$ cat config.mk
export PLATFORM = ihp-sg13g2
export DESIGN_NAME = bus_generator_arbiter
export DESIGN_NICKNAME = d
export VERILOG_FILES = /design/src/rtl/bus_generator_arbiter.sv
export SDC_FILE = /design/constraint.sdc
export NUM_CORES = 1
export LEC_CHECK = 0
export BUFFER_PORTS_ARGS = -buffer_cell sg13g2_buf_2
export CAP_MARGIN = 10
export CELL_PAD_IN_SITES_DETAIL_PLACEMENT = 0
export CELL_PAD_IN_SITES_GLOBAL_PLACEMENT = 1
export CORE_MARGIN = 17
export CORE_UTILIZATION = 34
export CTS_CLUSTER_DIAMETER = 150
export DETAILED_ROUTE_END_ITERATION = 10
export PLACE_DENSITY_LB_ADDON = 0.1
export SETUP_SLACK_MARGIN = 0.4
export SLEW_MARGIN = 20
export SYNTH_ARGS = -nofsm -noshare
export SYNTH_HDL_FRONTEND = slang
export SYNTH_SLANG_ARGS = --single-unit
export TNS_END_PERCENT = 100
$ cat constraint.sdc
create_clock -name clk -period 1.8 [get_ports clk]
set_input_delay 0.36 -clock clk [delete_from_list [all_inputs] [get_ports clk]]
set_output_delay 0.36 -clock clk [all_outputs]
set_load 0.005 [all_outputs]
$ cat src/rtl/bus_generator_arbiter.sv
// Round-robin single-master bus: pops one packet from a pending device FIFO and pushes it to the
// addressed device (or to all other devices on broadcast). One packet every 3 cycles; no backpressure.
module bus_generator_arbiter #(
  parameter int         DRVRS     = 4,
  parameter int         PCKG_SZ   = 16,
  parameter logic [7:0] BROADCAST = 8'hFF
) (
  input  logic                       clk,
  input  logic                       reset,
  input  logic [DRVRS-1:0]           pndng,
  input  logic [DRVRS*PCKG_SZ-1:0]   D_pop,
  output logic [DRVRS-1:0]           pop,
  output logic [DRVRS-1:0]           push,
  output logic [DRVRS*PCKG_SZ-1:0]   D_push
);

  localparam int IDW = (DRVRS > 1) ? $clog2(DRVRS) : 1;
  localparam logic [DRVRS-1:0] ONE = DRVRS'(1);

  typedef enum logic [1:0] {IDLE, GRANT, DELIVER} state_t;

  state_t             state, state_nxt;
  logic [DRVRS-1:0]   pop_nxt, push_nxt;
  logic [PCKG_SZ-1:0] bus, bus_nxt;
  logic [IDW-1:0]     src, src_nxt;
  logic [IDW-1:0]     last_grant, last_grant_nxt;
  logic [IDW-1:0]     sel, cand;
  logic               found;
  logic [7:0]         dest_id;

  function automatic logic [IDW-1:0] wrap(input int v);
    return IDW'(v % DRVRS);
  endfunction

  assign dest_id = bus[PCKG_SZ-1 -: 8];
  assign D_push  = {DRVRS{bus}};

  // Cyclic search starting just after the last granted device.
  always_comb begin
    sel   = last_grant;
    cand  = last_grant;
    found = 1'b0;
    for (int k = 1; k <= DRVRS; k++) begin
      cand = wrap(int'(last_grant) + k);
      if (!found && pndng[cand]) begin
        found = 1'b1;
        sel   = cand;
      end
    end
  end

  always_comb begin
    state_nxt      = state;
    pop_nxt        = '0;
    push_nxt       = '0;
    bus_nxt        = bus;
    src_nxt        = src;
    last_grant_nxt = last_grant;
    case (state)
      IDLE: begin
        if (found) begin
          pop_nxt        = ONE << sel;
          bus_nxt        = D_pop[sel*PCKG_SZ +: PCKG_SZ];
          src_nxt        = sel;
          last_grant_nxt = sel;
          state_nxt      = GRANT;
        end
      end
      GRANT: begin
        // Unknown destinations are silently dropped.
        if (dest_id == BROADCAST)
          push_nxt = ~(ONE << src);
        else if ({24'd0, dest_id} < 32'(DRVRS))
          push_nxt = ONE << dest_id;
        state_nxt = DELIVER;
      end
      DELIVER: state_nxt = IDLE;
      default: state_nxt = IDLE;
    endcase
  end

  always_ff @(posedge clk or posedge reset) begin
    if (reset) begin
      state      <= IDLE;
      pop        <= '0;
      push       <= '0;
      bus        <= '0;
      src        <= '0;
      last_grant <= IDW'(DRVRS - 1);
    end else begin
      state      <= state_nxt;
      pop        <= pop_nxt;
      push       <= push_nxt;
      bus        <= bus_nxt;
      src        <= src_nxt;
      last_grant <= last_grant_nxt;
    end
  end

endmodule

== Yosys cells after proc, flatten, opt, wreduce, memory -nomap -nowiden ==
Cells that the tools add are included.
Storage, ports and cells
  register bits after elaboration: 30
  bits in latches: 0
  bits in writable memories: 0
  bits in read-only memories: 0
  output and inout bits: 72
  memories: 0
Operators by class
  add/sub/neg operators: 4
  $mul: 0
  divide/modulo/power cells: 0
  magnitude comparators: 5
  equality and inequality tests: 3
  shifts and indexed selects: 4
  mux-type cells: 23
  bitwise operators: 1
  reduce and logical (&&, ||, !) cells: 8
Operator list (count)
  64-bit by 7-bit indexed part select with 16-bit output: 1
  4-bit 2-to-1 mux: 5
  2-bit by 3-bit < comparator with 1-bit output, second input constant: 4
  2-bit 2-to-1 mux: 5
  1-bit binary-select mux with 2-bit select: 4
  8-bit == test, second input constant: 1
  8-bit by 3-bit < comparator with 1-bit output, second input constant: 1
  1-bit 2-to-1 mux: 8
  1-bit by 2-bit left shift with 4-bit output, first input constant: 2
  1-bit by 8-bit left shift with 4-bit output, first input constant: 1
  2-bit by 1-bit adder with 2-bit output, second input constant: 2
  2-bit adder, second input constant: 2
  4-bit inverter: 1
  2-bit case mux with 2 select lines: 1
  1-bit logical AND: 3
  1-bit logical NOT: 3
  2-bit by 1-bit == test with 1-bit output, second input constant: 1
  2-bit logical NOT: 1
  2-bit != test, second input constant: 1
  2-bit AND reduction: 1

== Depth between registers and ports, before layout ==
Gate-level depths: netlist of run 1.
  depth in word-level cells: 16
  mapped depth: 8
  mapped depth without buffers: 6

== Worst setup path before layout of run 1 ==
OpenSTA, ideal clock, no wires.
  kind: input port to flip-flop
  from: in pndng[1]
  to: reg pop[2]
  library setup time: 0.120 ns
  arrival time: 1.127 ns
  required time: 1.680 ns
  slack: 0.553 ns
  stages on the path: 7
  cells stage by stage: or2_2 -> nor2_1 -> or3_1 -> buf_4 -> nor3_2 -> buf_8 -> nor2b_2
Between the ends
  longest elaborated chain between the ends: 15
Ends and longest elaborated chain
  from (decl): line 10  | input logic [DRVRS-1:0] pndng,
  1-bit binary-select mux with 2-bit select: line 45  | if (!found && pndng[cand]) begin
  1-bit 2-to-1 mux (not written as such): line 45
  1-bit 2-to-1 mux: line 45
  1-bit logical NOT: line 45
  1-bit logical AND: line 45
  1-bit 2-to-1 mux: line 45
  1-bit logical NOT: line 45
  1-bit logical AND: line 45
  1-bit 2-to-1 mux: line 45
  1-bit logical NOT: line 45
  1-bit logical AND: line 45
  2-bit 2-to-1 mux: line 45
  1-bit by 2-bit left shift with 4-bit output: line 62  | pop_nxt = ONE << sel;
  4-bit 2-to-1 mux *: line 61  | if (found) begin
  4-bit 2-to-1 mux *: line 59  | case (state)
  named net pop_nxt[2]: line 23  | logic [DRVRS-1:0] pop_nxt, push_nxt;
  to (signal assigned): line 92  | pop <= pop_nxt;
  to (decl): line 12  | output logic [DRVRS-1:0] pop,
Mark *: on every way through the listed nets, which the timed path passes. The rest lies on a longest branch. The select of a mux whose other input is x is not followed.
A chain may end at the register's enable or synchronous reset.

== Final worst setup path of run 1 ==
  from: in pndng[3]
  to: reg pop[2]
Same word-level chain as after synthesis.

==> impl_metrics.toml, run 1 <==
[final_layout]
num-nets-final = 432
fillers = 635
diodes = 0
drive_gt1_share_pct = 43.9
area_growth_pct = 34.0
fin_util_pct = 46.8
seqCellArea_mm2 = 0.00147
fin_area_mm2 = 0.00462
multiInputGateArea_mm2 = 0.00146

[worst_setup_path]
cpMaxStageDelayCell = "buf_1"
cp-end-kind = "flop"
startpoint_type = "input pin"
cp_data_required_time_ns = 1.89
path_cells = "buf_2 > or2_1 > nor2_1 > or3_1 > nor3_2 > buf_1 > nor2b_2"
crit_fanout = 8
crit_type = "in2reg"
crit_arrival_ns = 1.39
slowest_delay_ns = 0.24
r2r_slack_ns = 0.52
ff2ff_path_depth = 6

[placement]
portBuffers = 141
place.gp.congestion = 0.585
place_ws_ns = 0.276
place_hpwl_um = 8380
place_area_mm2 = 0.00447

[timing]
skew_ns = 0.00548
min_period_ns = 1.29
setup_ws_ns = 0.508
drv_fanout = 0
max_slew.worst_pin.slew_ns = 0.270
setup_viol = 0
fin_crit_sh_pct = 71.8
finalHoldViolCount = 0
whs_ns = 0.323
rsz0062_at_grt = "no"
max_slew_margin_pct = 89.2
fmax_mhz = 774
slew_violations = 0
fin_setup_tns_ns = 0

[power]
p_leak_nw = 348
irDropWorstVdd_mv = 7.42
power_density_mw_per_mm2 = 721

[global_route]
antenna_found_initial = 0
top_usage_layer = "Metal2"
grtUsagemetal3_pct = 13.1
grt_use_metal4_pct = 0.727
grt_pass1_wl_um = 15100
grt_pass1_vias = 2257
grt-ovfl-total = 0
grt_use_metal2_pct = 17.2
grt_util_all_layers_pct = 7.63
grt_max_degree = 9

[clocking]
cts_tree = "built"
clk_pin_slew_ns = 0.04
clk_path_buf_depth = 2
cts_buffers = 9
clk_latency_ns = 0.22
root_buffer = "buf_4"
htreeDepth = 3
cts.sinks = 30

[die]
row_count = 26
die_w_um = 135
initial_utilization_pct = 34.9
coreArea_mm2 = 0.00986
ioPinCount = 142
dieArea_mm2 = 0.0181
die_y_um = 135
tap_cells = 0

[routing]
wl_metal2_um = 4700
post_drt_wl_per_cell_um = 27.5
drt_iter0_drc = 110
routed_via_density = 5.56
drc_errors = 0
wl_um = 9950
dr.pass1.iters = 4
route.metal4.wl_um = 317
ant_nets = 0
vias = 2011
wl_metal3_um = 4930

[synthesis]
yosysSeqAreaShare_pct = 42.7
syn_inst = 242
synth_top_area_cell = "dfrbpq_1"
synth_nets = 312
ys_ff_latch = 30
ys_types = 27
syn_avg_cell_area_um2 = 14.2
synth_top_area_share_pct = 42.7
synthTopCellsByArea = "dfrbpq_1 (43%), buf_1 (12%), a22oi_1 (11%)"
synthesis.area_mm2 = 0.00344
yosysWarnings = 1

[status]
status = "completed"

[min_path]
whs_path_depth = 2
hp-class = "reg2reg"

[job]
cap_violations = 0
-- power by group --
part | switching, W | internal, W
Clock | 0.000160 | 0.000186
Combinational | 0.000758 | 0.000746
Sequential | 0.000180 | 0.00130
Total | 0.00110 | 0.00223
-- routing by layer --
metal / part of all wire [%] / up-vias
Metal1: - / 1073
Metal3: 50 / 38
Metal2: 47 / 900
Metal5: 0 / -
Metal4: 3.2 / 0
-- cells in the final DEF, fill, tap and decap left out --
cell,n
a21o_1,1
nand4_1,2
a22oi_1,34
and3_1,1
nor2_1,24
or3_1,2
or2_2,1
and2_1,1
or4_1,1
inv_1,6
buf_1,26
nand3_1,1
a21oi_1,5
nor3_1,1
dfrbpq_1,30
buf_4,10
or2_1,1
nor2b_2,1
nand2b_1,6
o21ai_1,4
mux2_1,1
nand2_1,5
a221oi_1,16
nor2b_1,35
buf_2,145
nor3_2,2
-- critical path: cells and delay by family --
family	cells	cell delay (ns)
buf+inv	2	0.30
simple gates	5	0.70
-- synth_stat cells (all sizes together) --
| library cell | instances |
|---|---|
| and2 | 1 |
| buf | 63 |
| inv | 4 |
| a21oi | 5 |
| nand2 | 5 |
| nor2 | 24 |
| o21ai | 4 |
| a22oi | 34 |
| nor2b | 36 |
| nor3 | 3 |
| or3 | 2 |
| dfrbpq | 30 |
| mux2 | 1 |
| nand3 | 1 |
| or4 | 1 |
| or2 | 2 |
| a21o | 1 |
| nand2b | 6 |
| a221oi | 16 |
| nand4 | 2 |
| and3 | 1 |
-- per-stage QoR --
stage	total power, W	instances
global placement	0.00300	351
detailed placement	0.00301	351
floorplan	0.00237	242
CTS	0.00337	362
finish	0.00333	362
global route	0.00359	362
-- timing repair --
action,in CTS,in global routing
endpoints found under the setup margin,0,2
hold buffers,0,0
gates resized for setup,0,1
setup buffers,0,0
-- final timing paths --
path / from / to
hold reg to reg: bus[9] / bus[9]
min in group asynchronous: reset / state[0]
hold / removal: bus[9] / bus[9]
setup reg to reg: last_grant[0] / bus[8]
setup / recovery: pndng[3] / pop[2]
max in group asynchronous: reset / bus[13]
-- sequential cells by signal, summed over array words and instances, names as in the netlist --
register / cells
state: 2
pop: 4
last_grant: 2
src: 2
push: 4
bus: 16
-- kinds of logic (layout without fill, tap and decap cells) --
kind of cell | count (synthesis) | after routing | synth area share [%]
AND/OR/NAND/NOR | 84 | 84 | 21.8
buffers and inverters | 67 | 187 | 14.8
AO/OA/AOI/OAI | 60 | 60 | 20.2
flip-flops | 30 | 30 | 42.7
multiplexers | 1 | 1 | 0.527
-- final cells by class --
| class | instances | area share, % |
|---|---|---|
| sequential | 30 | 31.8 |
| clock inverter | 2 | 0.236 |
| inverter | 4 | 0.472 |
| clock buffer | 9 | 2.83 |
| multi-input combinational | 145 | 31.7 |
| timing repair buffer | 172 | 32.9 |
No activity file was read; power rests on OpenSTA's default activity.
==> run 2, diff against run 1 <==
--- a/config.mk
+++ b/config.mk
@@ -10,7 +10,7 @@
 export CELL_PAD_IN_SITES_DETAIL_PLACEMENT = 0
 export CELL_PAD_IN_SITES_GLOBAL_PLACEMENT = 1
 export CORE_MARGIN = 17
-export CORE_UTILIZATION = 34
+export CORE_UTILIZATION = 32
 export CTS_CLUSTER_DIAMETER = 150
 export DETAILED_ROUTE_END_ITERATION = 10
 export PLACE_DENSITY_LB_ADDON = 0.1
==> constraint.sdc (replaced) <==
create_clock -name clk -period 1.3 [get_ports clk]
set_input_delay 0.26 -clock clk [delete_from_list [all_inputs] [get_ports clk]]
set_output_delay 0.26 -clock clk [all_outputs]
set_load 0.005 [all_outputs]
==> impl_metrics.toml, run 2 (synthesized netlist as in run 1, its figures left out) <==
[min_path]
hp-class = "in2reg"

[clocking]
cts_buffers = 9
cts_tree = "built"
htreeDepth = 3
cts.sinks = 30
clk_latency_ns = 0.22
clk_path_buf_depth = 2
root_buffer = "buf_4"
clk_pin_slew_ns = 0.04

[die]
coreArea_mm2 = 0.0101
ioPinCount = 142
die_w_um = 138
initial_utilization_pct = 34.0
dieArea_mm2 = 0.0190
die_y_um = 138
row_count = 26
tap_cells = 0

[placement]
place.gp.congestion = 0.582
place_hpwl_um = 8510
portBuffers = 141

[timing]
fin_setup_tns_ns = 0
drv_fanout = 0
setup_viol = 0
finalHoldViolCount = 0
max_slew_margin_pct = 90.8
rsz0062_at_grt = "yes"
slew_violations = 0
min_period_ns = 1.06
whs_ns = 0.273
max_slew.worst_pin.slew_ns = 0.231
fmax_mhz = 946
fin_crit_sh_pct = 81.3
skew_ns = 0.00461

[final_layout]
area_growth_pct = 49.4
regMostFlops = "bus"
largest_reg_flops = 16
drive_gt1_share_pct = 54.3
num-nets-final = 453
fin_util_pct = 50.7
fillers = 617
layout_top_registers = "bus x16, pop x4, push x4"
diodes = 0
final_common_cell = "buf_2"
most-common-layout-cells = "buf_2 (154), nor2b_1 (34), a22oi_1 (34)"

[global_route]
grt_util_all_layers_pct = 7.47
grt-ovfl-total = 0
grt_pass1_wl_um = 15500
grt_pass1_vias = 2244
antenna_found_initial = 0
grt_max_degree = 9

[worst_setup_path]
startpoint_type = "flop"
crit_type = "reg2reg"
crit_arrival_ns = 1.14
worstReg2RegEnd = "bus[9]"
ff2ff_path_depth = 8
cp-end-kind = "flop"
crit_fanout = 8
critPathCapture = "bus[9]"
startpoint = "last_grant[0]"
reg2reg_from = "last_grant[0]"
r2r_slack_ns = 0.24
cp_data_required_time_ns = 1.38

[power]
power_frac_seq_pct = 39.3
power_density_mw_per_mm2 = 1020
irDropWorstVdd_mv = 12.7
p_sw_w = 0.00166
p_leak_nw = 348
p_sw_share_pct = 31.5
intPower_w = 0.00361
p_clk_share_pct = 9.0
p_comb_share_pct = 51.7

[routing]
wl_um = 10300
dr.pass1.iters = 4
drt_iter0_drc = 86
post_drt_wl_per_cell_um = 26.9
ant_nets = 0
vias = 2026
routed_via_density = 5.29
drc_errors = 0

[status]
status = "completed"

[job]
cap_violations = 0
## run 2: power groups by stage
| stage | Sequential, W | Clock, W | Combinational, W |
|---|---|---|---|
| after floorplan | 0.00202 | 0 | 0.00140 |
| after global placement | 0.00207 | 0 | 0.00227 |
| after detailed placement | 0.00207 | 0 | 0.00227 |
| after CTS | 0.00206 | 0.000487 | 0.00263 |
| after global routing | 0.00213 | 0.000529 | 0.00299 |
| final | 0.00207 | 0.000477 | 0.00272 |
## run 2: what timing repair did
item,in CTS,in global routing
cloned,0,0
hold endpoints to repair,0,0
resized for setup,39,13
setup buffers,8,8
endpoints found under the setup margin,31,53
hold buffers,0,0
pin swaps,32,11
## run 2: worst min-delay path by stage
stage	cells after the start	from	slack [ns]	to
6_report	3	D_pop[22]	0.27	bus[6]
5_1_grt	3	D_pop[24]	0.26	bus[8]
4_1_cts	3	D_pop[22]	0.26	bus[6]
3_5_place_dp	2	last_grant[0]	0.32	last_grant[0]
3_3_place_gp	2	last_grant[0]	0.32	last_grant[0]
2_1_floorplan	2	last_grant[0]	0.29	last_grant[0]
## run 2: cell type report
| cell class | instances | area (um2) | area share (%) |
|---|---|---|---|
| clock buffer | 9 | 131 | 2.54 |
| clock inverter | 2 | 10.9 | 0.212 |
| inverter | 4 | 27.2 | 0.529 |
| multi-input combinational | 145 | 1510 | 29.3 |
| sequential | 30 | 1490 | 28.9 |
| timing repair buffer | 193 | 1980 | 38.6 |
## run 2: metal layers
metal   up-vias  wire length, um  global-route usage (%)
Metal1     1118                -                       -
Metal2      902             5590                    18.2
Metal3        6             4700                    12.4
Metal4        0               27                       0
Metal5        -                0                       0
## run 2: per-stage QoR
step	total power, W	instance area (um2)	cells	setup slack, ns
after floorplan	0.00342	3540	242	0.162
after global placement	0.00434	4630	356	0.0386
after detailed placement	0.00435	4630	356	-0.00418
after CTS	0.00518	5020	375	0.246
after global routing	0.00565	5140	383	0.151
final	0.00527	5140	383	0.243
## run 2: worst max-delay path: stages (launching register included)
cell      delay, ns
dfrbpq_2       0.22
nand2_2        0.07
buf_1          0.07
a21oi_1        0.10
buf_2          0.11
nor3_2         0.04
buf_2          0.09
buf_8          0.08
a221oi_1       0.13
==> run 3, diff against run 2 <==
--- a/config.mk
+++ b/config.mk
@@ -5,12 +5,13 @@
 export SDC_FILE = /design/constraint.sdc
 export NUM_CORES = 1
 export LEC_CHECK = 0
+export ABC_AREA = 1
 export BUFFER_PORTS_ARGS = -buffer_cell sg13g2_buf_2
 export CAP_MARGIN = 10
 export CELL_PAD_IN_SITES_DETAIL_PLACEMENT = 0
 export CELL_PAD_IN_SITES_GLOBAL_PLACEMENT = 1
 export CORE_MARGIN = 17
-export CORE_UTILIZATION = 32
+export CORE_UTILIZATION = 29
 export CTS_CLUSTER_DIAMETER = 150
 export DETAILED_ROUTE_END_ITERATION = 10
 export PLACE_DENSITY_LB_ADDON = 0.1
==> constraint.sdc (replaced) <==
create_clock -name clk -period 0.9 [get_ports clk]
set_input_delay 0.18 -clock clk [delete_from_list [all_inputs] [get_ports clk]]
set_output_delay 0.18 -clock clk [all_outputs]
set_load 0.005 [all_outputs]
==> impl_metrics.toml, run 3 <==
[synthesis]
synthesis.area_mm2 = 0.00385
ys_ff_latch = 30
syn_inst = 310
yosysWarnings = 1
yosys-top-cells-count = "nand3_1 (54), buf_1 (53), nor2_1 (39), nand2_1 (33), dfrbpq_1 (30)"
yosysSeqAreaShare_pct = 38.2
ys_types = 22
synthTopCellsByArea = "dfrbpq_1 (38%), nand3_1 (13%), buf_1 (10%)"
synth.most_common_cell = "nand3_1"
ys.flop_type = "dfrbpq_1"
synth_top_area_share_pct = 38.2
syn_avg_cell_area_um2 = 12.4
synth_top_area_cell = "dfrbpq_1"
synth_nets = 380

[die]
row_count = 29
die_w_um = 149
die_y_um = 149
coreArea_mm2 = 0.0126
initial_utilization_pct = 30.6
tap_cells = 0
ioPinCount = 142
dieArea_mm2 = 0.0223

[routing]
wl_um = 12100
drc_errors = 0
vias = 2472
ant_nets = 0
drt_iter0_drc = 86
post_drt_wl_per_cell_um = 23.6
dr.pass1.iters = 4
routed_via_density = 4.81

[timing]
drv_fanout = 0
min_period_ns = 1.51
slew_violations = 0
rsz0062_at_grt = "yes"
whs_ns = 0.192
max_slew_margin_pct = 92.8
skew_ns = 0.00813
setup_ws_ns = -0.611
fmax_mhz = 662
fin_setup_tns_ns = -13.25
finalHoldViolCount = 0
setup_viol = 25
fin_crit_sh_pct = 168
max_slew.worst_pin.slew_ns = 0.180

[worst_setup_path]
cp-end-kind = "flop"
ff2ff_path_depth = 15
startpoint = "last_grant[0]"
crit_arrival_ns = 1.62
reg2reg_from = "last_grant[0]"
cp_data_required_time_ns = 1.01
r2r_slack_ns = -0.61
worstReg2RegEnd = "bus[0]"
crit_type = "reg2reg"
crit_fanout = 8
startpoint_type = "flop"

[final_layout]
fillers = 799
drive_gt1_share_pct = 51.4
fin_area_mm2 = 0.00643
final_common_cell = "buf_2"
layout_top_registers = "bus x16, pop x4, push x4"
regMostFlops = "bus"
diodes = 0
area_growth_pct = 67.0
most-common-layout-cells = "buf_2 (140), buf_1 (74), nand3_1 (54)"
num-nets-final = 580
largest_reg_flops = 16

[global_route]
grt_util_all_layers_pct = 7.21
grt_pass1_vias = 2655
grtUsagemetal3_pct = 12.2
antenna_found_initial = 0
grt_use_metal2_pct = 17.1
grt_use_metal4_pct = 0
grt-ovfl-total = 0
grt_max_degree = 9
grt_pass1_wl_um = 17800
top_usage_layer = "Metal2"

[clocking]
clk_path_buf_depth = 2
cts.sinks = 30
root_buffer = "buf_4"
clk_pin_slew_ns = 0.04
htreeDepth = 3
cts_tree = "built"
clk_latency_ns = 0.22
cts_buffers = 9

[placement]
portBuffers = 141
place.gp.congestion = 0.581
place_area_mm2 = 0.00533
place_hpwl_um = 9730
place_ws_ns = -0.635

[min_path]
hp-class = "in2async"

[status]
violations = "setup timing"
status = "finished, violations left"

[job]
cap_violations = 0
## run 3: cell types whose count changed after synthesis, moves of 4 or more
cell,delta
a21oi_1,+9
nand3_1,+53
nand2_2,+8
a21oi_2,+8
a22oi_1,-34
buf_1,-4
nand2_1,+28
nor2_1,+15
nor2b_1,-10
inv_1,+9
a221oi_1,-16
## run 3: worst max path at each step
stage	to	slack, ns
CTS	bus[1]	-0.57
global placement	bus[1]	-0.62
finish	bus[0]	-0.61
floorplan	bus[4]	-0.45
global route	bus[1]	-0.78
detailed placement	bus[1]	-0.64
## run 3: cells by family after synthesis
group                     after synthesis  synth area share [%]
and+or+nand+nor                       171                  37.5
buffers and inverters                  76                  14.7
DFF                                    30                  38.2
AOI/OAI and AO/OA                      29                  8.05
xor gates and xnor gates                4                  1.51
## run 3: worst max-delay path, stage by stage (launching register included)
cell and delay (ns):
dfrbpq_2 0.19, buf_8 0.08, inv_8 0.03, nand2_1 0.06, a21oi_2 0.07, nor2_2 0.07, nand4_1 0.19, nand3_1 0.11
buf_4 0.13, nor2_2 0.04, buf_8 0.09, buf_1 0.07, nand2_1 0.04, nand3_1 0.09, nor2b_1 0.10, nor2_1 0.04
## run 3: final cells by class
type / count / area [um2] / share of cell area (%)
inverters: 14 / 105 / 1.64
clock inverters: 2 / 10.9 / 0.169
repair buffers: 251 / 2700 / 42.0
clock buffers: 13 / 160 / 2.48
flip-flops and latches: 30 / 1500 / 23.3
multi-input cells: 204 / 1960 / 30.4
## run 3: layer usage
metal / routed length (um) / vias up
Metal5: 0 / -
Metal1: - / 1388
Metal4: 108 / 0
Metal3: 5460 / 26
Metal2: 6570 / 1058
## run 3: timing repair
item                                    CTS  global route
pin swaps                                17            21
endpoints found under the setup margin  101           101
setup buffers                            29            21
resized for setup                        50            29
hold buffers                              0             0
## run 3: metrics by stage
stage | instances | util [%]
5_1_grt | 514 | 51.2
3_5_place_dp | 449 | 42.4
3_3_place_gp | 449 | 42.4
4_1_cts | 493 | 47.7
2_1_floorplan | 310 | -
6_report | 514 | 51.2
Power of run 3 is not shown: default switching activity piles up to over one toggle a cycle in this logic, so the estimate is an artifact.
